`src/rtl/sccb_config_if.sv`:
```
// SCCB configuration bus: start handshake, register-table fetch, SCCB pins
// and status. The master modport is the configuration engine's side.
interface sccb_config_if #(
  parameter int ADDR_W = 8
);
  logic              start;
  logic [ADDR_W-1:0] rom_addr;
  logic [15:0]       rom_data;
  logic              SIOC;
  logic              SIOD;
  logic              siod_oe;
  logic              busy;
  logic              done;
  logic              cam_enable;
  logic [ADDR_W-1:0] reg_count;

  modport master (
    input  start, rom_data,
    output rom_addr, SIOC, SIOD, siod_oe, busy, done, cam_enable, reg_count
  );

  modport slave (
    output start, rom_data,
    input  rom_addr, SIOC, SIOD, siod_oe, busy, done, cam_enable, reg_count
  );
endinterface

```
`src/rtl/sccb_config.sv`:
```
// SCCB write-only master. After a start pulse it waits for camera power-up,
// then walks an external register table and emits 3-phase writes
// (ID, sub-address, value). 16'hFFFF ends the table, 16'hFFF0 inserts a delay.
// Bus pins are decoded from the state registers, so an async reset releases
// the bus in the same cycle.
module sccb_config #(
  parameter int         CLK_DIV   = 250,
  parameter int         ADDR_W    = 8,
  parameter logic [7:0] DEV_ID    = 8'h42,
  parameter int         PWR_WAIT  = 1000000,
  parameter int         DELAY_CYC = 250000
) (
  input  logic          p_clock,
  input  logic          rst,
  sccb_config_if.master bus
);

  localparam int MAX_A = (PWR_WAIT > DELAY_CYC) ? PWR_WAIT : DELAY_CYC;
  localparam int MAXC  = (MAX_A > CLK_DIV) ? MAX_A : CLK_DIV;
  localparam int CW    = $clog2(MAXC + 1);
  localparam logic [ADDR_W-1:0] LAST = '1;

  typedef enum logic [3:0] {
    S_IDLE, S_PWR, S_FETCH, S_DELAY, S_START, S_BITS, S_STOP, S_GAP, S_DONE
  } state_t;

  state_t            state, state_nx;
  logic [CW-1:0]     cnt;        // divider, reloaded on every state change
  logic              ph;         // 0 = first phase of a pair, 1 = second
  logic [4:0]        bit_idx;    // 0..26 within the 27-bit write
  logic [26:0]       shift;      // MSB is the bit on the wire
  logic [ADDR_W-1:0] rom_addr_q;
  logic [ADDR_W-1:0] reg_count_q;

  logic cnt_end, phase_end;
  logic accept, fetch_write, item_end, write_end;
  logic sioc, siod, oe;

  assign cnt_end   = (cnt == '0);
  assign phase_end = cnt_end & ph;

  // State register
  always_ff @(posedge p_clock or posedge rst) begin
    if (rst) state <= S_IDLE;
    else     state <= state_nx;
  end

  // Next state and bus pin decode; idle bus is SIOC=1 with SIOD released
  always_comb begin
    state_nx    = state;
    sioc        = 1'b1;
    siod        = 1'b1;
    oe          = 1'b0;
    accept      = 1'b0;
    fetch_write = 1'b0;
    item_end    = 1'b0;
    write_end   = 1'b0;
    unique case (state)
      S_IDLE, S_DONE: begin
        if (bus.start) begin
          accept   = 1'b1;
          state_nx = S_PWR;
        end
      end
      S_PWR: if (cnt_end) state_nx = S_FETCH;
      S_FETCH: begin
        if (bus.rom_data == 16'hFFFF)      state_nx = S_DONE;
        else if (bus.rom_data == 16'hFFF0) state_nx = S_DELAY;
        else begin
          fetch_write = 1'b1;
          state_nx    = S_START;
        end
      end
      S_DELAY: begin
        if (cnt_end) begin
          item_end = 1'b1;
          state_nx = (rom_addr_q == LAST) ? S_DONE : S_FETCH;
        end
      end
      S_START: begin
        sioc = ~ph;
        siod = 1'b0;
        oe   = 1'b1;
        if (phase_end) state_nx = S_BITS;
      end
      S_BITS: begin
        // low phase first, data held across the high phase
        sioc = ph;
        siod = shift[26];
        oe   = !(bit_idx == 5'd8 || bit_idx == 5'd17 || bit_idx == 5'd26);
        if (phase_end && bit_idx == 5'd26) state_nx = S_STOP;
      end
      S_STOP: begin
        sioc = 1'b1;
        siod = ph;
        oe   = 1'b1;
        if (phase_end) state_nx = S_GAP;
      end
      S_GAP: begin
        if (phase_end) begin
          item_end  = 1'b1;
          write_end = 1'b1;
          state_nx  = (rom_addr_q == LAST) ? S_DONE : S_FETCH;
        end
      end
      default: state_nx = S_IDLE;
    endcase
  end

  // Phase divider, shift word, table index and write counter
  always_ff @(posedge p_clock or posedge rst) begin
    if (rst) begin
      cnt         <= '0;
      ph          <= 1'b0;
      bit_idx     <= '0;
      shift       <= '1;
      rom_addr_q  <= '0;
      reg_count_q <= '0;
    end else begin
      if (state_nx != state) begin
        ph <= 1'b0;
        case (state_nx)
          S_PWR:   cnt <= CW'(PWR_WAIT - 1);
          S_DELAY: cnt <= CW'(DELAY_CYC - 1);
          default: cnt <= CW'(CLK_DIV - 1);
        endcase
      end else if (cnt_end) begin
        cnt <= CW'(CLK_DIV - 1);
        ph  <= ~ph;
      end else begin
        cnt <= cnt - CW'(1);
      end

      if (fetch_write) begin
        // don't-care/ACK slots hold 1 so the released line matches
        shift   <= {DEV_ID, 1'b1, bus.rom_data[15:8], 1'b1, bus.rom_data[7:0], 1'b1};
        bit_idx <= '0;
      end else if (state == S_BITS && phase_end) begin
        shift   <= {shift[25:0], 1'b1};
        bit_idx <= bit_idx + 5'd1;
      end

      if (accept) begin
        rom_addr_q  <= '0;
        reg_count_q <= '0;
      end else begin
        // the last index ends the run instead of wrapping
        if (item_end && rom_addr_q != LAST) rom_addr_q <= rom_addr_q + 1'b1;
        // a full table of writes cannot be represented; hold at max
        if (write_end && reg_count_q != LAST) reg_count_q <= reg_count_q + 1'b1;
      end
    end
  end

  assign bus.SIOC       = sioc;
  assign bus.SIOD       = siod;
  assign bus.siod_oe    = oe;
  assign bus.busy       = (state != S_IDLE) && (state != S_DONE);
  assign bus.done       = (state == S_DONE);
  assign bus.cam_enable = (state == S_DONE);
  assign bus.rom_addr   = rom_addr_q;
  assign bus.reg_count  = reg_count_q;

endmodule

```
`src/flat_wrapper.sv`:
```
// flat-port wrapper written by rule: the top's interface ports become plain ports
module sccb_config_flat 
#(
  parameter int         CLK_DIV   = 250,
  parameter int         ADDR_W    = 8,
  parameter logic [7:0] DEV_ID    = 8'h42,
  parameter int         PWR_WAIT  = 1000000,
  parameter int         DELAY_CYC = 250000
)
  (p_clock, rst, bus_start, bus_rom_data, bus_rom_addr, bus_SIOC, bus_SIOD, bus_siod_oe, bus_busy, bus_done, bus_cam_enable, bus_reg_count);
  sccb_config_if #(.ADDR_W(ADDR_W)) bus_i ();
  input  logic p_clock;
  input  logic rst;
  input wire logic [$bits(bus_i.start)-1:0] bus_start;
  input wire logic [$bits(bus_i.rom_data)-1:0] bus_rom_data;
  output wire logic [$bits(bus_i.rom_addr)-1:0] bus_rom_addr;
  output wire logic [$bits(bus_i.SIOC)-1:0] bus_SIOC;
  output wire logic [$bits(bus_i.SIOD)-1:0] bus_SIOD;
  output wire logic [$bits(bus_i.siod_oe)-1:0] bus_siod_oe;
  output wire logic [$bits(bus_i.busy)-1:0] bus_busy;
  output wire logic [$bits(bus_i.done)-1:0] bus_done;
  output wire logic [$bits(bus_i.cam_enable)-1:0] bus_cam_enable;
  output wire logic [$bits(bus_i.reg_count)-1:0] bus_reg_count;
  assign bus_i.start = bus_start;
  assign bus_i.rom_data = bus_rom_data;
  assign bus_rom_addr = bus_i.rom_addr;
  assign bus_SIOC = bus_i.SIOC;
  assign bus_SIOD = bus_i.SIOD;
  assign bus_siod_oe = bus_i.siod_oe;
  assign bus_busy = bus_i.busy;
  assign bus_done = bus_i.done;
  assign bus_cam_enable = bus_i.cam_enable;
  assign bus_reg_count = bus_i.reg_count;
  sccb_config #(.CLK_DIV(CLK_DIV), .ADDR_W(ADDR_W), .DEV_ID(DEV_ID), .PWR_WAIT(PWR_WAIT), .DELAY_CYC(DELAY_CYC)) u_core (.p_clock(p_clock), .rst(rst), .bus(bus_i));
endmodule
```
`config.mk`:
```
export PLATFORM = ihp-sg13g2
export DESIGN_NAME = sccb_config_flat
export DESIGN_NICKNAME = d
export VERILOG_FILES = /design/src/rtl/sccb_config_if.sv /design/src/rtl/sccb_config.sv /design/src/flat_wrapper.sv
export SDC_FILE = /design/constraint.sdc
export NUM_CORES = 1
export LEC_CHECK = 0
export ABC_AREA = 1
export BUFFER_PORTS_ARGS = -buffer_cell sg13g2_buf_2
export CAP_MARGIN = 15
export CORE_MARGIN = 20
export CORE_UTILIZATION = 52
export DETAILED_ROUTE_END_ITERATION = 16
export GPL_ROUTABILITY_DRIVEN = 0
export GPL_TIMING_DRIVEN = 0
export PLACE_DENSITY_LB_ADDON = 0.12
export SLEW_MARGIN = 25
export SYNTH_ARGS = -nofsm -noshare
export SYNTH_HDL_FRONTEND = slang
export SYNTH_SLANG_ARGS = --single-unit
```
`constraint.sdc`:
```
create_clock -name p_clock -period 3 [get_ports p_clock]
set_input_delay 0.6 -clock p_clock [delete_from_list [all_inputs] [get_ports p_clock]]
set_output_delay 0.6 -clock p_clock [all_outputs]
set_load 0.02 [all_outputs]
```
=== Word level (Yosys, flattened, before mapping) ===
Cells that the tools add are included.

* Muxes and demuxes: 36
* Reduce and logical (&&, ||, !) cells: 17
* Bitwise operators: 2
* Equality and inequality tests: 20
* $add $sub $neg: 4

{| class="wikitable"
|+ Operator list
! cell !! count
|-
| $mux 27 || 2
|-
| $mux 20 || 2
|-
| $pmux 20 s2 || 1
|-
| $mux 4 || 9
|-
| $eq 16x16->1 const B || 2
|-
| $mux 8 || 4
|-
| $pmux 4 s8 || 1
|-
| $logic_not 20->1 || 1
|-
| $sub 20x1->20 const B || 1
|-
| $add 8x1->8 const B || 2
|-
| $eq 4x3->1 const B || 4
|-
| $ne 8x8->1 const B || 2
|-
| $eq 4x2->1 const B || 3
|-
| $eq 5x5->1 const B || 2
|-
| $mux 1 || 10
|-
| $mux 5 || 2
|-
| $eq 4x1->1 const B || 2
|-
| $eq 8x8->1 const B || 1
|-
| $reduce_bool 2->1 || 4
|-
| $pmux 1 s2 || 3
|-
| $add 5x1->5 const B || 1
|-
| $eq 5x4->1 const B || 1
|-
| $logic_and 1x1->1 || 5
|-
| $eq 4x4->1 const B || 1
|-
| 11 further kinds || 13
|}

* Bits of input ports: 19
* Output and inout bits: 22
* Bits in registers: 73
* Word-level logic and storage cells: 86

=== Depth between registers and ports, before layout ===
Gate-level depths: netlist (run 1).

* Depth after elaboration: 8
* Gate-level depth with buffers: 13
* Gate-level depth less buffers: 13

=== Least setup slack after synthesis (run 1) ===
OpenSTA, ideal clock, no wires.

* Path type: input -> register
* Start: input port bus_rom_data[6]
* End: register u_core.cnt[10]
* Cell stages on the path: 13
* Path slack: 1.294 ns
* Required time: 2.872 ns
* Path buffers: 1
* Data arrival time: 1.578 ns
* Library setup time: 0.128 ns
* Cells stage by stage: nand2_1 > nor2_1 > nor2b_1 > nand2b_1 > nand2b_1 > nand2_1 > nor2_1 > nand2_1 > nand2_1 > nand2_1 > buf_8 > nand3_1 > a21oi_1

* Word-level cells in the longest chain between the ends: 6
* Elaborated cells on any way between the ends: 7

{| class="wikitable"
|+ Ends and longest elaborated chain
! what !! RTL line !! text
|-
| from (decl) || flat_wrapper.sv:15 || <nowiki>input wire logic [$bits(bus_i.rom_data)-1:0] bus_rom_data;</nowiki>
|-
| $eq 16x16->1 || sccb_config.sv:68 || <nowiki>else if (bus.rom_data == 16'hFFF0) state_nx = S_DELAY;</nowiki>
|-
| $mux 3 || sccb_config.sv:68 ||
|-
| $mux 4 * || sccb_config.sv:67 || <nowiki>if (bus.rom_data == 16'hFFFF) state_nx = S_DONE;</nowiki>
|-
| $pmux 4 s8 * || sccb_config.sv:58 || <nowiki>unique case (state)</nowiki>
|-
| $ne 4x4->1 * || sccb_config.sv:120 || <nowiki>if (state_nx != state) begin</nowiki>
|-
| $mux 20 * || sccb_config.sv:120 ||
|-
| to (signal assigned) || sccb_config.sv:123 || <nowiki>S_PWR: cnt <= CW'(PWR_WAIT - 1);</nowiki>
|-
| to (signal assigned) || sccb_config.sv:124 || <nowiki>S_DELAY: cnt <= CW'(DELAY_CYC - 1);</nowiki>
|-
| to (signal assigned) || sccb_config.sv:125 || <nowiki>default: cnt <= CW'(CLK_DIV - 1);</nowiki>
|-
| to (decl) || sccb_config.sv:28 || <nowiki>logic [CW-1:0] cnt;</nowiki>
|}

Every way passes the cells marked *; elsewhere a longest branch is shown, timed or not.
A chain may end at the register's enable or synchronous reset.

=== Final worst setup path (run 1) ===
* Start: register u_core.cnt[5]
* End: register u_core.cnt[13]

* Word-level cells in the longest chain between the ends: 7
* Elaborated cells on any way between the ends: 14

{| class="wikitable"
|+ Ends and longest elaborated chain
! what !! RTL line !! text
|-
| $logic_not 20->1 || sccb_config.sv:39 || <nowiki>assign cnt_end = (cnt == '0);</nowiki>
|-
| $and 1x1->1 || sccb_config.sv:40 || <nowiki>assign phase_end = cnt_end & ph;</nowiki>
|-
| $logic_and 1x1->1 || sccb_config.sv:91 || <nowiki>if (phase_end && bit_idx == 5'd26) state_nx = S_STOP;</nowiki>
|-
| $mux 4 || sccb_config.sv:91 ||
|-
| $pmux 4 s8 || sccb_config.sv:58 ||
|-
| $ne 4x4->1 || sccb_config.sv:120 ||
|-
| $mux 20 * || sccb_config.sv:120 ||
|}

Marked as above.

==> run metrics, run 1 <==
Post-route DRC 0; Num CTS Buffers 17; Multi-input gate area between 2000 and 3000 um^2; WS Path Type flop to flop; commonest non-fill, non-tap cells in the layout dfrbpq_1 (72), inv_1 (69), nand2_1 (58); Avg Inst Size Synth roughly 15 um^2; Clock Tree Buf Depth 2; H-tree Lvls 4; unrepaired setup endpoints after global routing false; 1st-iter DRT viols approximately 140; hold_buf cts 0; failing checks max-fanout violations; CTS tree built; root buffer cell buf_4; max-fanout violation count 1; antenna viol nets, final 0; die area approximately 24,000 um^2; total leakage power between 300 and 400 nW; Max-slew headroom 0.823; Mapped Cells 440; Max VDD drop ~3.9 mV; total routed wirelength 12,400 um; drt wl/cell 23.4 um; crit path DAT 2220 ps; grt ovf 0; vias in the first global route roughly 3,300; fmax between 0.4 and 0.5 GHz; Cell variety after synth 31; Layout area overhead 14.4%; clk slew on worst S/H paths 30 ps; Crit Path Max Fanout 8; Final HPWL DP a little under 10,000 um; status finished with violations; sum of negative setup slack 0 ps; core area ~12,000 um^2; Total GRT Usage 0.0752; Die W 153 um; Syn Nets between 400 and 500; IO Port Bufs 40; yosys warns 1; sequential-to-total area share from yosys stat 0.527; Vert. Die Dim 153 um; Layout Skew 3.77 ps; largest net degree at the start of global routing 17; synthesis-stage register bit count 72; PD cells about 340 nW/um^2; Worst Tran Pin Value ~440 ps; cell area after synthesis around 6700 um^2; Setup violations, final 0; row count 29; fin util 0.617; via count ~3,200; Power Total between 2 and 3 mW; share of cells above drive strength 1 0.161; Worst Setup End Kind flop; vias per cell between 6 and 7; Setup Buffers After CTS 0; worst path required time roughly 3200 ps; Final WS setup ~980 ps; TAP cells 0; I/O Pins 41; Starting Density 0.539; Storage cell area around 3500 um^2; fill count 650; crit path from u_core.cnt[5]; Clk Latency, worst-skew pair between 300 and 400 ps; Final Cycle Share 0.672; nets@finish about 540; Max Cap Viol 0; post-cts gate resize count 0; pre-CTS setup slack between 600 and 700 ps; worst min-delay path class flop to flop; reg2reg start u_core.cnt[5]; Sink Count between 70 and 80; Max Slew Vio Count 0; DR pass1 iterations 4; most common cell after layout, fill and taps aside dfrbpq_1; min-delay src u_core.shift[25]; Setup crit start kind flop; first-pass GRT wire length approximately 20,000 um; Final Critical Period slightly above 2000 ps; initial antenna violation count 0; Hold Vio Cnt, Final 0; antenna cells 0
-- routing by layer --
layer,wire (um),track usage,part of all wire
Metal3,4960,0.108,0.40
Metal2,7050,0.204,0.57
Metal5,0,0,0
Metal4,362,0.000583,0.029
-- cells by family after synthesis --
| group | Yosys count | synth area share |
|---|---|---|
| AND/OR/NAND/NOR | 207 | 0.267 |
| XOR/XNOR | 11 | 0.0238 |
| flip-flops | 72 | 0.527 |
| AO/OA/AOI/OAI | 75 | 0.115 |
| buffers and inverters | 75 | 0.0677 |
-- power by group --
| part | internal (mW) | switching (mW) |
|---|---|---|
| Sequential | 1.46 | 0.0633 |
| Combinational | 0.167 | 0.228 |
| Clock | 0.410 | 0.263 |
-- synthesized netlist by cell type, drive strengths merged --
library cell,n,area [um^2]
and2,2,18.1
nand4,16,174
nor4,1,10.9
inv,64,354
nand3b,2,25.4
dfrbpq,72,3530
and3,1,12.7
a21oi,25,232
a22oi,7,75.9
o21ai,28,254
nand2,64,486
buf,11,99.8
or3,1,12.7
a221oi,10,145
nor2,63,486
nand2b,7,68.9
nor2b,10,98.0
xor2,3,43.5
nor3,23,238
a21o,5,63.5
nand3,17,154
xnor2,8,116
-- critical path, stage by stage (launching register included) --
cell,delay (ps)
dfrbpq_1,200
nor2_1,100
nand3_1,100
nor2_2,110
nand3_1,160
nand2_1,80
nand2_1,120
nor2_1,200
nand4_1,140
nand2_1,110
buf_8,100
buf_1,160
nand3_1,210
a21oi_1,100
-- path summary, 6_finish.rpt --
kind | endpoint | slack [ps] | depth (start not counted)
max | u_core.cnt[13] | 980 | 13
min | u_core.shift[25] | 290 | 2
max reg2reg | u_core.cnt[13] | 980 | 13
min reg2reg | u_core.shift[25] | 290 | 2
max in group asynchronous | u_core.shift[18] | 1740 | 5
min in group asynchronous | u_core.shift[3] | 690 | 3
-- flip-flops by register name, summed over array words and instances, names as in the netlist --
| register | count |
|---|---|
| u_core.bit_idx | 5 |
| u_core.bus.reg_count | 8 |
| u_core.bus.rom_addr | 8 |
| u_core.state | 4 |
| u_core.shift | 26 |
| u_core.ph | 1 |
| u_core.cnt | 20 |
-- through the flow --
stage	instance area [um^2]	std cells	hold WS, ps
after global routing	7660	528	315
final	7660	528	289
after CTS	7660	528	292
after global placement	7060	480	280
after floorplan	6700	440	268
after detailed placement	7230	503	282
-- layout make-up --
class,count,share of cell area
flip-flops and latches,72,0.460
multi-input cells,293,0.354
clock buffers,17,0.0511
repair buffers,63,0.0691
inverters,64,0.0462
clock inverters,8,0.00568
plain buffers,11,0.0130
Note: power is estimated with default switching activity, not from simulation.
==> inputs of run 2 (changes only) <==
- ABC_AREA: 1 -> 0
- clock period: 3 -> 1.7 ns (I/O delays scaled with it)
==> run 2 against run 1 <==
- the run still ends with max-fanout violations unresolved
- final area up 3.0%
- first-iteration DRC count rose by 22%
- flip-flop and latch count unchanged
- combinational power barely moved
- setup slack worse by 920 ps
- critical path depth is 2 lower
- power up 61%
- worst hold slack got worse by 140 ps
- register-to-register slack lost 920 ps
- highest routed layer unchanged
==> run metrics, run 2 <==
status finished with violations (unchanged); failing checks max-fanout violations (unchanged); Crit Path Max Fanout 8 (unchanged); share of cells above drive strength 1 0.194 (was 0.161); 1st-iter DRT viols 174 (was 143); synthesis-stage register bit count 72 (unchanged); first-pass GRT wire length 20,300 um (was 20,400 um); Top Registers u_core.shift x26, u_core.cnt x20 (unchanged); vias per cell 6.30 (was 6.08); TAP cells 0 (unchanged); I/O Pins 41 (unchanged); DR pass1 iterations 4 (unchanged); CTS tree built (unchanged); cell repeated most along the worst path buf_2; non-filler cells, final 496 (was 528); hold_buf cts 0 (unchanged); yosys warns 1 (unchanged); max FFs per register 26 (unchanged); clk slew on worst S/H paths 30 ps (about the same); Final Cycle Share 0.965 (was 0.672); commonest non-fill, non-tap cells in the layout dfrbpq_1 (71), buf_2 (51), inv_1 (43) (was dfrbpq_1 (72), inv_1 (69), nand2_1 (58)); sequential-to-total area share from yosys stat 0.527 (about the same); Setup crit start kind flop (unchanged); max-fanout violation count 1 (unchanged); most common cell after layout, fill and taps aside dfrbpq_1 (unchanged); Reg with most FFs u_core.shift (unchanged); Avg Inst Size Synth 17.2 um^2 (was 15.2 um^2); PD cells 531 nW/um^2 (was 339 nW/um^2); Synth Flop Type dfrbpq_1 (unchanged); Starting Density 0.541 (was 0.539); fmax 0.610 GHz (was 0.496 GHz); Syn Nets 408 (was 459); Top delay family on crit path buffers and inverters (was simple AND/OR/NAND/NOR gates); cell area after synthesis 6690 um^2 (was 6700 um^2); power share of the clock group 0.286 (was 0.259); largest net degree at the start of global routing 17 (unchanged); Setup violations, final 0 (unchanged); fin util 0.638 (was 0.617); initial antenna violation count 0 (unchanged); Pint 3.40 mW (was 2.04 mW); worst min-delay path class input pin to flop (was flop to flop); total routed wirelength 12,800 um (was 12,400 um); WS Path Type flop to flop (unchanged); fill count 642 (was 650); Post-Place Cells 455 (was 503); die area 23,500 um^2 (was 23,600 um^2); Num CTS Buffers 17 (unchanged); Synth top area share 0.527 (about the same); Cell variety after synth 32 (was 31); CP Buf/Inv Count 5 (was 2); Slowest-stage cell, CP dfrbpq_1 (was nand3_1); Synth area leaders dfrbpq_1 (53%), xnor2_1 (4.3%), nor2_1 (3.8%), inv_1 (2.9%), xor2_1 (2.8%) (was dfrbpq_1 (53%), nand2_1 (6.3%), nor2_1 (6.0%), inv_1 (5.0%), o21ai_1 (3.8%)); drt wl/cell 25.8 um (was 23.4 um); nets@finish 509 (was 541); crit path DAT 1860 ps (was 2220 ps); logic gate share of total power 0.094 (was 0.152); Max Slew Vio Count 0 (unchanged); Max-slew headroom 0.870 (was 0.823); core area 12,400 um^2 (about the same); Total GRT Usage 0.0753 (was 0.0752); grt ovf 0 (unchanged); Final HPWL DP 9300 um (was 9660 um); dominant cell type by area after synthesis dfrbpq_1 (unchanged); Die W 153 um (about the same); Layout Skew 3.77 ps (about the same); Post-route DRC 0 (unchanged); Worst Tran Pin Value 327 ps (was 444 ps); Layout area overhead 17.9% (was 14.4%); switching power 0.789 mW (was 0.555 mW); row count 29 (unchanged); Clock Tree Buf Depth 2 (unchanged); antenna cells 0 (unchanged); root buffer cell buf_4 (unchanged); top-count cell post-synth dfrbpq_1 (unchanged); IO Port Bufs 40 (unchanged); via count 3,124 (was 3,211); Max Cap Viol 0 (unchanged); Worst Setup End Kind flop (unchanged); antenna viol nets, final 0 (unchanged); Clk Latency, worst-skew pair 330 ps (was 340 ps); Hold Vio Cnt, Final 0 (unchanged); Vert. Die Dim 153 um (about the same); worst-path cell chain nor4_2 > nand4_1 > buf_2 > buf_4 > or2_2 > o21ai_1 > a221oi_1 > buf_2 > buf_4 > buf_2 > a21o_1 (was nor2_1 > nand3_1 > nor2_2 > nand3_1 > nand2_1 > nand2_1 > nor2_1 > nand4_1 > nand2_1 > buf_8 > buf_1 > nand3_1 > a21oi_1); sw frac 0.188 (was 0.214); worst path required time 1920 ps (was 3210 ps); Final Critical Period 1640 ps (was 2020 ps); vias in the first global route 3,249 (was 3,309); Max stage delay on crit path 210 ps (about the same); Sequential Power Share 0.620 (was 0.588); H-tree Lvls 4 (unchanged); Post-synth top cells dfrbpq_1 (72), inv_1 (36), nor2_1 (35) (was dfrbpq_1 (72), inv_1 (61), nand2_1 (58)); total leakage power 322 nW (was 338 nW); Mapped Cells 389 (was 440); Sink Count 72 (unchanged); Max VDD drop 5.77 mV (was 3.86 mV)
## run 2: path summary, 6_finish.rpt
kind	endpoint	start	slack [ps]	depth (start not counted)
worst min-delay path	u_core.shift[15]	bus_rom_data[13]	150	2
worst min register to register	u_core.shift[23]	u_core.shift[23]	290	2
worst max-delay path	u_core.cnt[17]	u_core.cnt[10]	60	11
min in group asynchronous	u_core.state[0]	rst	350	3
max in group asynchronous	u_core.bit_idx[1]	rst	700	5
worst max register to register	u_core.cnt[17]	u_core.cnt[10]	60	11
## run 2: per-layer routing
layer	wire (um)	share of wire	track usage
Metal2	6720	0.53	0.190
Metal3	5710	0.45	0.119
Metal4	352	0.028	0
Metal5	0	0	0
## run 2: cell families after synthesis
group                  after synthesis  synth area share
AND/OR/NAND/NOR                    158             0.222
multiplexers                         5            0.0149
buffers and inverters               54            0.0553
AO/OA/AOI/OAI                       67             0.109
flip-flops                          72             0.527
XOR/XNOR                            33            0.0716
## run 2: final cells by class
class | instances | area (um^2) | share of cell area
Buffer | 18 | 176 | 0.0223
Timing Repair Buffer | 82 | 711 | 0.0902
Clock buffer | 17 | 392 | 0.0497
Sequential cell | 72 | 3530 | 0.447
Clock inverter | 8 | 43.5 | 0.00552
Inverter | 36 | 198 | 0.0251
Multi-Input combinational cell | 263 | 2840 | 0.360
## run 2: metrics by stage
stage	hold WS [ps]	power [mW]	cell area [um^2]	worst slack, ps	TNS (ps)
2_1_floorplan	264	2.85	6690	191	0
3_3_place_gp	281	2.96	7050	-235	-7090
3_5_place_dp	284	2.98	7240	-628	-14840
4_1_cts	145	4.20	7780	8.63	0
5_1_grt	134	4.33	7890	-18.6	-63.8
6_report	152	4.19	7890	59.6	0
## run 2: power by group through the flow
stage / sequential (mW) / clock (mW) / combinational [mW]
after floorplan: 2.61 / 0 / 0.243
after global placement: 2.61 / 0 / 0.349
after detailed placement: 2.61 / 0 / 0.371
after CTS: 2.59 / 1.22 / 0.385
after global routing: 2.61 / 1.28 / 0.434
final: 2.60 / 1.20 / 0.393
## run 2: repair_timing
action,CTS,global route
pin swaps,6,5
resized for setup,9,10
endpoints found under the setup margin,47,34
setup buffers,8,8
